File: config.mk
export PLATFORM = ihp-sg13g2
export DESIGN_NAME = vref_step_ctrl
export DESIGN_NICKNAME = d
export VERILOG_FILES = /design/src/rtl/vref_step_ctrl.sv
export SDC_FILE = /design/constraint.sdc
export NUM_CORES = 1
export LEC_CHECK = 0
export ABC_AREA = 1
export BUFFER_PORTS_ARGS = -buffer_cell sg13g2_buf_2
export CORE_UTILIZATION = 49
export CTS_BUF_LIST = sg13g2_buf_8
export CTS_CLUSTER_SIZE = 8
export DETAILED_ROUTE_END_ITERATION = 10
export PLACE_DENSITY_LB_ADDON = 0.05
export SLEW_MARGIN = 20
export SYNTH_ARGS = -nofsm -noshare
export SYNTH_HDL_FRONTEND = slang
export SYNTH_SLANG_ARGS = --single-unit
File: constraint.sdc
create_clock -name SCLK -period 1 [get_ports SCLK]
set_clock_uncertainty 0.05 [all_clocks]
set_input_delay 0.15 -clock SCLK [delete_from_list [all_inputs] [get_ports SCLK]]
set_output_delay 0.15 -clock SCLK [all_outputs]
set_load 0.01 [all_outputs]
File: src/rtl/vref_step_ctrl.sv
// vref_step_ctrl: turns single-cycle Vref step/reload requests from the
// trainer into a bounded DAC code. After each code change it holds a settle
// window. It also exposes a 3-register APB window at VREF_BASE_ADDR
// (reload value, current code, drop counter).
//
// Optional feature: define VREF_STEP_DROP_CNT_EN to build an 8-bit saturating
// counter of step requests dropped during settle. It reads at base+2 and is
// cleared by any write to base+2. Without the macro, base+2 reads 0 and
// writes to it are ignored.
module vref_step_ctrl #(
    parameter int unsigned CODE_W         = 7,
    parameter int unsigned CODE_MIN       = 0,
    parameter int unsigned CODE_MAX       = 127,
    parameter int unsigned CODE_DEFAULT   = 64,
    parameter int unsigned SETTLE_CYCLES  = 16,
    parameter logic [15:0] VREF_BASE_ADDR = 16'h0050
) (
    input  logic              SCLK,
    input  logic              reset_n,
    input  logic              vref_move,
    input  logic              vref_direction,
    input  logic              vref_reload,
    output logic              vref_out_of_range,
    output logic [CODE_W-1:0] vref_code,
    output logic              vref_busy,
    output logic              vref_code_valid,
    input  logic [15:0]       apb_addr,
    input  logic              apb_we,
    input  logic [7:0]        apb_wrdata,
    output logic [7:0]        step_rddata
);

    localparam int unsigned CNT_W = (SETTLE_CYCLES > 1) ? $clog2(SETTLE_CYCLES) : 1;

    localparam logic [CODE_W-1:0] C_MIN     = CODE_W'(CODE_MIN);
    localparam logic [CODE_W-1:0] C_MAX     = CODE_W'(CODE_MAX);
    localparam logic [CODE_W-1:0] C_DEFAULT = CODE_W'(CODE_DEFAULT);
    localparam logic [CNT_W-1:0]  SETTLE_LD = CNT_W'(SETTLE_CYCLES - 1);

    localparam logic [15:0] ADDR_RELOAD = VREF_BASE_ADDR;
    localparam logic [15:0] ADDR_CODE   = VREF_BASE_ADDR + 16'd1;
    localparam logic [15:0] ADDR_DROP   = VREF_BASE_ADDR + 16'd2;

    typedef enum logic {
        IDLE   = 1'b0,
        SETTLE = 1'b1
    } state_t;

    state_t            state, state_nxt;
    logic [CNT_W-1:0]  cnt, cnt_nxt;
    logic [CODE_W-1:0] code_nxt;
    logic [CODE_W-1:0] reload_val;
    logic [CODE_W-1:0] wr_code;
    logic [CODE_W-1:0] wr_clamped;
    logic              oor, oor_nxt;
    logic              oor_dir, oor_dir_nxt;   // direction of the last rejected move
    logic              at_limit;
    logic              reload_wr;
    logic [7:0]        drop_rd;
    logic              unused_wrdata;

    // Bits of the write data above CODE_W carry no meaning for the reload value.
    assign unused_wrdata = ^apb_wrdata;

    assign wr_code   = apb_wrdata[CODE_W-1:0];
    assign reload_wr = apb_we && (apb_addr == ADDR_RELOAD);

    // A step that would leave the legal range is rejected before the
    // arithmetic, so the code can never wrap.
    assign at_limit = ( vref_direction && (vref_code == C_MAX)) ||
                      (!vref_direction && (vref_code == C_MIN));

    // Clamp an APB-written reload value into the legal code range.
    always_comb begin
        if (wr_code <= C_MIN) begin
            wr_clamped = C_MIN;
        end else if (wr_code >= C_MAX) begin
            wr_clamped = C_MAX;
        end else begin
            wr_clamped = wr_code;
        end
    end

    // Next-state logic: request arbitration, range check and settle countdown.
    always_comb begin
        // NOTE: every signal gets a default first so no path leaves it unassigned (no latch).
        state_nxt   = state;
        cnt_nxt     = cnt;
        code_nxt    = vref_code;
        oor_nxt     = oor;
        oor_dir_nxt = oor_dir;
        case (state)
            IDLE: begin
                if (vref_reload) begin
                    code_nxt  = reload_val;
                    oor_nxt   = 1'b0;
                    cnt_nxt   = SETTLE_LD;
                    state_nxt = SETTLE;
                end else if (vref_move) begin
                    if (at_limit) begin
                        oor_nxt     = 1'b1;
                        oor_dir_nxt = vref_direction;
                    end else begin
                        code_nxt  = vref_direction ? (vref_code + CODE_W'(1))
                                                   : (vref_code - CODE_W'(1));
                        cnt_nxt   = SETTLE_LD;
                        state_nxt = SETTLE;
                        // Only a move away from the limit that was hit clears the flag.
                        if (oor && (oor_dir != vref_direction)) begin
                            oor_nxt = 1'b0;
                        end
                    end
                end
            end
            SETTLE: begin
                if (vref_reload) begin
                    code_nxt = reload_val;
                    oor_nxt  = 1'b0;
                    cnt_nxt  = SETTLE_LD;
                end else if (cnt == '0) begin
                    state_nxt = IDLE;
                end else begin
                    cnt_nxt = cnt - CNT_W'(1);
                end
            end
            default: begin
                state_nxt = IDLE;
            end
        endcase
    end

    // Control state and code registers.
    always_ff @(posedge SCLK or negedge reset_n) begin
        if (!reset_n) begin
            state     <= IDLE;
            cnt       <= '0;
            vref_code <= C_DEFAULT;
            oor       <= 1'b0;
            oor_dir   <= 1'b0;
        end else begin
            // NOTE: non-blocking assignments so every register samples pre-edge values.
            state     <= state_nxt;
            cnt       <= cnt_nxt;
            vref_code <= code_nxt;
            oor       <= oor_nxt;
            oor_dir   <= oor_dir_nxt;
        end
    end

    // Reload value register. A reload in the same cycle still sees the old value.
    always_ff @(posedge SCLK or negedge reset_n) begin
        if (!reset_n) begin
            reload_val <= C_DEFAULT;
        end else if (reload_wr) begin
            reload_val <= wr_clamped;
        end
    end

`ifdef VREF_STEP_DROP_CNT_EN
    logic [7:0] drop_cnt;

    // Count step requests dropped during settle. Saturate at 255; clear on write to base+2.
    always_ff @(posedge SCLK or negedge reset_n) begin
        if (!reset_n) begin
            drop_cnt <= 8'h00;
        end else if (apb_we && (apb_addr == ADDR_DROP)) begin
            drop_cnt <= 8'h00;
        end else if (vref_move && (state == SETTLE) && (drop_cnt != 8'hFF)) begin
            drop_cnt <= drop_cnt + 8'd1;
        end
    end

    assign drop_rd = drop_cnt;
`else
    assign drop_rd = 8'h00;
`endif

    // Combinational APB read mux, zero-extended to the 8-bit bus.
    always_comb begin
        step_rddata = 8'h00;
        if (apb_addr == ADDR_RELOAD) begin
            step_rddata = 8'(reload_val);
        end else if (apb_addr == ADDR_CODE) begin
            step_rddata = 8'(vref_code);
        end else if (apb_addr == ADDR_DROP) begin
            step_rddata = drop_rd;
        end
    end

    assign vref_out_of_range = oor;
    assign vref_busy         = (state == SETTLE);
    assign vref_code_valid   = !vref_busy;

endmodule

==> flow_metrics.tcl, run 1 <==
set metrics [dict create \
    hold_buffers 0 \
    rows 18 \
    grt_pass1_vias 1648 \
    crit_start "apb_addr[5]" \
    first_iter_violations 88 \
    violations "negative setup slack" \
    rsz0062_at_grt "true" \
    endpoint "step_rddata[1]" \
    post-synth-top-count-cell "nand2_1" \
    wire_per_inst_um 21.0 \
    hp-class "in -> reg" \
    ys_seq_area_share_pct 40.5 \
    finish.instance_area_sq_um 3760 \
    power_frac_clock_pct 30.6 \
    slew_viol_final 0 \
    cts_buffers 5 \
    powerDensity_nw_per_um2 518 \
    clock_latency_ns 0.14 \
    synth_area_per_cell_sq_um 13.2 \
    syn_inst 192 \
    maxCapViolCount 0 \
    worstPathMaxFanout 7 \
    synth_area_leader_cell "dfrbpq_1" \
    htree_levels 2 \
    synthTopCellsByCount "44 x nand2_1, 24 x o21ai_1, 21 x dfrbpq_1" \
    sequentialPowerShare_pct 56.1 \
    combPwrFrac_pct 13.3 \
    dp.cells 282 \
    clockBufferDepth 2 \
    dp_slack_ns -0.247 \
    hold_viol 0 \
    p_sw_share_pct 18.6 \
    cts_tree "done" \
    max-vdd-ir-drop_mv 5.56 \
    drc 0 \
    multiInputGateArea_sq_um 1440 \
    synth_top_area_share_pct 40.5 \
    route.vias.total 1624 \
    post-route-min-period_ns 1.22 \
    num-nets-final 331 \
    ys.flop_type "dfrbpq_1" \
    synthesis.area_sq_um 2540 \
    antenna_found_initial 0 \
    fillerInstances 225 \
    io_buffers 45 \
    cts_root_buf "buf_8" \
    worst_slack_ns -0.221 \
    ys_top_cells_by_area "dfrbpq_1 41%, nand2_1 13%, o21ai_1 8.6%" \
    via_per_inst 5.38 \
    p_sw_w 0.000363 \
    die_area_sq_um 11400 \
    nWellTaps 0 \
    area_delta_synth_final_pct 48.2 \
    gp_congestion 0.594 \
    slew-limit-headroom_pct 93.5 \
    worst_pin_slew_ns 0.162 \
    postRouteWirelength_um 6360 \
    grt_pass1_wl_um 9750 \
    dr.pass1.iters 4 \
    criticalPathCategory "in -> out" \
    grt_max_degree 9 \
    ff2ff_path_depth 11 \
    ys_warn_count 1 \
    drive_gt1_share_pct 41.7 \
    track_usage_pct 7.67 \
    status "finished with violations" \
    dpl.hpwl_um 4750 \
    post_dp_cell_area_sq_um 3280 \
    cts.sinks 21 \
    diodes 0 \
    core-area_sq_um 4870 \
    boundaryPins 48 \
    endpoint_kind "output pin" \
    gr-total-overflow 0 \
    rrSetupSlack_ns -0.06 \
    register_area_sq_um 1040 \
    arrival_ns 1.02 \
    dieWidth_um 107 \
    syn_nets 222 \
    clk_pin_slew_worst_paths_ns 0.03 \
    intPower_w 0.00159 \
    ys_types 29 \
    leakage_nw 98.7 \
    ys_ff_latch 21 \
    fmax_ghz 0.819 \
    reg2reg_to "vref_code[6]" \
    rr_startpoint "vref_code[6]" \
    finalSetupViolations 25 \
    detail-route-antenna-nets 0 \
    crit_path_start_kind "input pin" \
    drv_fanout 0 \
    die_h_um 107 \
    finalSetupTns_ns -2.38 \
    finalCritPeriodShare_pct 122 \
    required_ns 0.80 \
    initial_utilization_pct 52.2 \
    instances_no_fill 302 \
]
==> critical path, cell delays in order <==
cell and delay, ns:
buf_2 0.06, nor2_2 0.05, nand3b_1 0.10, nor4_2 0.13, buf_1 0.10, and3_2 0.19
nand2_1 0.08, o21ai_1 0.05, buf_2 0.11
==> metrics by stage <==
step | hold WS, ns | util [%] | power, W
after floorplan | 0.193 | - | 0.00120
after global placement | 0.233 | 67.4 | 0.00130
after detailed placement | 0.241 | 67.4 | 0.00131
after CTS | 0.116 | 73.8 | 0.00193
after global routing | 0.125 | 77.3 | 0.00202
final | 0.121 | 77.3 | 0.00195
==> kinds of logic after synthesis <==
logic type,after synthesis,synth area share (%)
flops,21,40.5
buf+inv,28,8.86
other cells,1,0.286
simple gates,98,33.6
compound gates,41,15.0
xor+xnor,3,1.72
==> placed cells by master, fill, tap and decap left out, drive strengths merged <==
master  Yosys  layout
nor3        4       4
nand2b      5       5
nor2b       3       3
tielo       1       1
or3         1       1
xnor2       1       1
o21ai      24      24
nor4        2       2
nor2       17      17
nand2      50      50
dfrbpq     21      21
nand3b      4       4
nand3       8       8
a21o        2       2
or2         1       1
a22oi       1       1
a21oi      14      14
buf         7     114
xor2        2       2
nand4       1       1
and3        2       2
inv        21      24
==> power groups by stage <==
stage | clock network, W | registers (W) | logic (W)
2_1_floorplan | 0 | 0.00110 | 0.0000936
3_3_place_gp | 0 | 0.00110 | 0.000202
3_5_place_dp | 0 | 0.00110 | 0.000211
4_1_cts | 0.000608 | 0.00109 | 0.000230
5_1_grt | 0.000638 | 0.00110 | 0.000281
6_report | 0.000597 | 0.00109 | 0.000259
==> repair_timing <==
action / CTS / global route
setup buffers: 4 / 9
gates cloned: 0 / 0
setup endpoints to repair: 28 / 27
gates resized for setup: 30 / 27
pin swaps: 14 / 12
==> sequential cells by signal, summed over array words and instances (netlist names) <==
name	cells
cnt	4
oor_dir	1
reload_val	7
vref_busy	1
vref_code	7
vref_out_of_range	1
==> layer usage <==
metal / track usage, % / wire length (um) / vias up
Metal4: 0 / 144 / 0
Metal3: 12.1 / 2690 / 36
Metal5: 0 / 0 / -
Metal2: 19.4 / 3520 / 732
Metal1: - / - / 856
==> cell type report <==
type	instances	area share (%)
tie cells	1	0.193
repair buffers	109	27.1
inverters	21	3.42
flip-flops and latches	21	27.6
clock buffers	5	3.13
multi-input cells	142	38.1
clock inverters	3	0.434
==> worst min-delay path by stage <==
stage	start	to	slack (ns)	cells past startpoint
final	apb_wrdata[3]	reload_val[3]	0.12	3
after detailed placement	cnt[3]	cnt[3]	0.24	2
after CTS	apb_wrdata[2]	reload_val[2]	0.12	3
after global routing	apb_wrdata[3]	reload_val[3]	0.13	3
after global placement	cnt[3]	cnt[3]	0.23	2
after floorplan	apb_wrdata[3]	reload_val[3]	0.19	2
Note: power is estimated with default switching activity, not from simulation.
==> run 2: changes to the inputs <==
--- a/config.mk
+++ b/config.mk
@@ -12,6 +12,7 @@
 export CTS_CLUSTER_SIZE = 8
 export DETAILED_ROUTE_END_ITERATION = 10
 export PLACE_DENSITY_LB_ADDON = 0.05
+export SKIP_CTS_REPAIR_TIMING = 1
 export SLEW_MARGIN = 20
 export SYNTH_ARGS = -nofsm -noshare
 export SYNTH_HDL_FRONTEND = slang
==> run 2 against run 1 <==
The run still ends with negative setup slack unresolved. Clock power hardly changed. Sequential share of layout area up 0.21 points. Cell count shrank 1.3%. Worst hold slack gained 0.00055 ns. Combinational power decreased by 3%. Global-route usage decreased by 0.25 points. Via count fell by 1.8%. Wire length decreased by 3.7%. Sequential cell count did not move. First-iteration DRC count is 38% lower. Critical path depth unchanged. Critical endpoint unchanged.
==> flow_metrics.tcl, run 2 (synthesis gave the netlist of run 1 again) <==
set metrics [dict create \
    status "finished with violations" \
    violations "negative setup slack" \
    postRouteWirelength_um 6120 \
    fin_hold_ws_ns 0.122 \
    wl_metal2_um 3360 \
    finalCritPeriodShare_pct 121 \
    route.vias.total 1595 \
    leakage_nw 100 \
    hold_viol 0 \
    arrival_ns 1.01 \
    boundaryPins 48 \
    via_per_inst 5.35 \
    die_area_sq_um 11400 \
    dr.pass1.iters 4 \
    rsz0062_at_grt "true" \
    fmax_ghz 0.827 \
    antenna_found_initial 0 \
    gr-total-overflow 0 \
    criticalPathCategory "in -> out" \
    rows 18 \
    wire_per_inst_um 20.5 \
    core-area_sq_um 4870 \
    drive_gt1_share_pct 41.9 \
    required_ns 0.80 \
    dp_slack_ns -0.247 \
    detail-route-antenna-nets 0 \
    grt_pass1_wl_um 9420 \
    crit_path_start_kind "input pin" \
    nWellTaps 0 \
    rrSetupSlack_ns -0.06 \
    gp_congestion 0.594 \
    post_dp_cell_area_sq_um 3280 \
    drc 0 \
    cp_common_cell "buf_2" \
    crit_start "apb_addr[5]" \
    hp-class "in -> reg" \
    crit_slowest_cell "and3_2" \
    track_usage_pct 7.42 \
    cts.sinks 21 \
    powerDensity_nw_per_um2 520 \
    diodes 0 \
    route.metal4.wl_um 151 \
    endpoint_kind "output pin" \
    cts_tree "done" \
    io_buffers 45 \
    post-route-min-period_ns 1.21 \
    grt_max_degree 9 \
    worstPathMaxFanout 7 \
    num-nets-final 327 \
    wl_metal3_um 2600 \
    fin_util_pct 76.7 \
    layout_common_cells "55 x buf_2, 43 x buf_1, 28 x nand2_1" \
    dpl.hpwl_um 4750 \
    reg.largest.list "reload_val x7, vref_code x7, cnt x4" \
    slew-limit-headroom_pct 93.8 \
    area_delta_synth_final_pct 47.1 \
    clockBufferDepth 2 \
    cts_root_buf "buf_8" \
    endpoint "step_rddata[1]" \
    crit_chain "buf_2 > nor2_2 > nand3b_1 > nor4_2 > buf_1 > and3_2 > nand2_1 > o21ai_1 > buf_2" \
    slowest_delay_ns 0.18 \
    initial_utilization_pct 52.2 \
    finalSetupViolations 27 \
    htree_levels 2 \
    reg2reg_to "vref_code[5]" \
    finish.instance_area_sq_um 3730 \
    cts_buffers 5 \
    finalSetupTns_ns -2.64 \
    worst_slack_ns -0.209 \
    worst_pin_slew_ns 0.155 \
    max-vdd-ir-drop_mv 5.05 \
    clk_pin_slew_worst_paths_ns 0.03 \
    maxCapViolCount 0 \
    first_iter_violations 55 \
    slew_viol_final 0 \
    dieWidth_um 107 \
    grt_pass1_vias 1605 \
    final_common_cell "buf_2" \
    drv_fanout 0 \
    clock_latency_ns 0.14 \
    ff2ff_path_depth 10 \
    die_h_um 107 \
    rr_startpoint "vref_code[1]" \
]
## run 2: changes by cell type in the layout (fill, tap and decap cells not counted), sizes merged
cell / change
buf: -4
## run 2: worst min-delay path by stage
stage | startpoint | end | cells past startpoint
finish | apb_wrdata[3] | reload_val[3] | 3
detailed placement | cnt[3] | cnt[3] | 2
global placement | cnt[3] | cnt[3] | 2
CTS | apb_wrdata[3] | reload_val[3] | 3
global route | apb_wrdata[3] | reload_val[3] | 3
floorplan | apb_wrdata[3] | reload_val[3] | 2
## run 2: layer usage
metal,up-vias,part of all wire (%),global-route usage (%)
Metal5,-,0.11,0
Metal4,2,2.5,0
Metal3,47,43,11.9
Metal2,698,55,18.5
Metal1,848,-,-
## run 2: cell type report
| cell class | instances | area [sq um] |
|---|---|---|
| multi-input combinational | 142 | 1430 |
| fill | 232 | 1130 |
| sequential | 21 | 1040 |
| timing repair buffer | 105 | 989 |
| inverter | 21 | 132 |
| clock buffer | 5 | 118 |
| clock inverter | 3 | 16.3 |
| tie | 1 | 7.26 |
## run 2: critical path, delay by kind of cell
family | cells | cell delay (ns)
AOI/OAI and AO/OA | 1 | 0.05
buffers and inverters | 3 | 0.26
and+or+nand+nor | 5 | 0.54
## run 2: through the flow
step	power, W	std cells
finish	0.00194	298
detailed placement	0.00131	282
global route	0.00201	298
CTS	0.00191	290
global placement	0.00130	282
floorplan	0.00120	192
## run 2: where the power goes
group | switching [W] | internal [W] | total, W
clock network | 0.000217 | 0.000377 | 0.000595
registers | 0.0000144 | 0.00108 | 0.00109
logic | 0.000126 | 0.000127 | 0.000252
total | 0.000357 | 0.00158 | 0.00194
==> run 3: changes to the inputs <==
--- a/config.mk
+++ b/config.mk
@@ -11,9 +11,11 @@
 export CTS_BUF_LIST = sg13g2_buf_8
 export CTS_CLUSTER_SIZE = 8
 export DETAILED_ROUTE_END_ITERATION = 10
+export HOLD_SLACK_MARGIN = 0.08
 export PLACE_DENSITY_LB_ADDON = 0.05
 export SKIP_CTS_REPAIR_TIMING = 1
 export SLEW_MARGIN = 20
 export SYNTH_ARGS = -nofsm -noshare
 export SYNTH_HDL_FRONTEND = slang
 export SYNTH_SLANG_ARGS = --single-unit
+export TNS_END_PERCENT = 20
==> run 3 against run 2 <==
The run still ends with negative setup slack unresolved. Register-to-register slack barely moved. Clock power about the same. Design area shrank 6.9%. Critical endpoint is now step_rddata[0]. Largest cell class unchanged.
==> flow_metrics.tcl, run 3 (synthesis gave the netlist of run 1 again) <==
set metrics [dict create \
    status "finished with violations" \
    violations "negative setup slack" \
    grt_max_degree 9 \
    cts.sinks 21 \
    slew_viol_final 0 \
    post-route-min-period_ns 1.23 \
    slew-limit-headroom_pct 93.4 \
    wire_per_inst_um 20.1 \
    num-nets-final 315 \
    clock_latency_ns 0.14 \
    diodes 0 \
    track_usage_pct 6.95 \
    via_per_inst 5.37 \
    area_delta_synth_final_pct 37.0 \
    grt_pass1_vias 1461 \
    boundaryPins 48 \
    final_common_cell "buf_2" \
    drv_fanout 0 \
    first_iter_violations 55 \
    fillerInstances 245 \
    antenna_found_initial 0 \
    finalSetupTns_ns -2.88 \
    die_h_um 107 \
    slowest_delay_ns 0.16 \
    finalSetupViolations 28 \
    fmax_ghz 0.815 \
    path_buf_inv 3 \
    maxCapViolCount 0 \
    cp.depth 8 \
    cts_buffers 5 \
    cts_root_buf "buf_8" \
    hold_start "apb_wrdata[1]" \
    io_buffers 45 \
    clk_pin_slew_worst_paths_ns 0.03 \
    register_area_sq_um 1030 \
    initial_utilization_pct 52.2 \
    hold_viol 0 \
    rows 18 \
    endpoint_kind "output pin" \
    worst_pin_slew_ns 0.165 \
    postRouteWirelength_um 5740 \
    rr_startpoint "vref_code[4]" \
    rrSetupSlack_ns -0.07 \
    cp_common_cell "buf_2" \
    drc 0 \
    hp-class "in -> reg" \
    dp.cells 276 \
    crit_chain "buf_2 > nor2_2 > nand3b_1 > nor4_2 > nand3_1 > buf_2 > o21ai_1 > buf_2" \
    grt_pass1_wl_um 8580 \
    leakage_nw 110 \
    die_area_sq_um 11400 \
    clockBufferDepth 2 \
    layout_common_cells "51 x buf_2, 41 x nand2_1, 37 x buf_1" \
    gr-total-overflow 0 \
    crit_path_start_kind "input pin" \
    ff2ff_path_depth 9 \
    critical-path-top-delay-family "simple AND/OR/NAND/NOR gates" \
    dieWidth_um 107 \
    dpl.hpwl_um 4660 \
    min_path_cells 3 \
    powerDensity_nw_per_um2 548 \
    crit_slowest_cell "nor4_2" \
    nWellTaps 0 \
    finalCritPeriodShare_pct 123 \
    reg2reg_to "vref_code[6]" \
    detail-route-antenna-nets 0 \
    core-area_sq_um 4870 \
    htree_levels 2 \
    route.vias.total 1535 \
    rsz0062_at_grt "true" \
    max-vdd-ir-drop_mv 6.87 \
    reg.largest.list "reload_val x7, vref_code x7, cnt x4" \
    cts_tree "done" \
    dp_slack_ns -0.262 \
    multiInputGateArea_sq_um 1330 \
    gp_congestion 0.543 \
    instances_no_fill 286 \
    drive_gt1_share_pct 30.8 \
    worstPathMaxFanout 3 \
    arrival_ns 1.03 \
    criticalPathCategory "in -> out" \
    worst_slack_ns -0.228 \
    required_ns 0.80 \
    dr.pass1.iters 4 \
    holdPathEnd "reload_val[1]" \
]
-- run 3: cell types whose count changed in the layout (fill, tap and decap cells not counted), moves of 2 or more --
cell      before  now
buf_2         55   51
buf_8         10    7
nor2_1         8   13
inv_4          2    0
nand2_2       22    9
dfrbpq_2       5    2
inv_1         18   22
buf_1         43   37
nor2_2         9    4
inv_2          4    2
nand2_1       28   41
dfrbpq_1      16   19
a21oi_2        8    2
a21oi_1        6   12
-- run 3: worst max-delay path by stage --
stage | startpoint | to | slack, ns
after floorplan | apb_addr[5] | reload_val[3] | -0.04
after global placement | apb_addr[5] | step_rddata[1] | -0.16
after detailed placement | apb_addr[5] | step_rddata[0] | -0.26
after CTS | apb_addr[5] | step_rddata[0] | -0.26
after global routing | apb_addr[5] | step_rddata[0] | -0.31
final | apb_addr[12] | step_rddata[0] | -0.23
-- run 3: where the power goes --
part           switching [W]  internal [W]
registers          0.0000120       0.00108
clock network       0.000220      0.000377
logic               0.000112      0.000109
total               0.000344       0.00156
-- run 3: final cells by class --
type	count	area share, %
Clock inverter	3	0.469
Tie cell	1	0.209
Timing Repair Buffer	93	24.5
Clock buffer	5	3.39
Inverter	21	3.39
Multi-Input combinational cell	142	38.3
Sequential cell	21	29.7
-- run 3: routing by layer --
metal | wire length (um) | GRT usage, %
Metal5 | 0 | 0
Metal2 | 3240 | 18.2
Metal4 | 217 | 0.171
Metal3 | 2280 | 10.4
-- run 3: metrics by stage --
step	area, sq um	hold WS, ns	util (%)	power (W)
after floorplan	2540	0.193	-	0.00119
after global placement	3210	0.233	66.0	0.00129
after detailed placement	3210	0.235	66.0	0.00130
after CTS	3350	0.121	68.8	0.00190
after global routing	3480	0.123	71.5	0.00197
final	3480	0.123	71.5	0.00191
-- run 3: tightest hold or removal path: stages --
cell and delay [ns]:
buf_2 0.06, nand2_1 0.04, o21ai_1 0.04
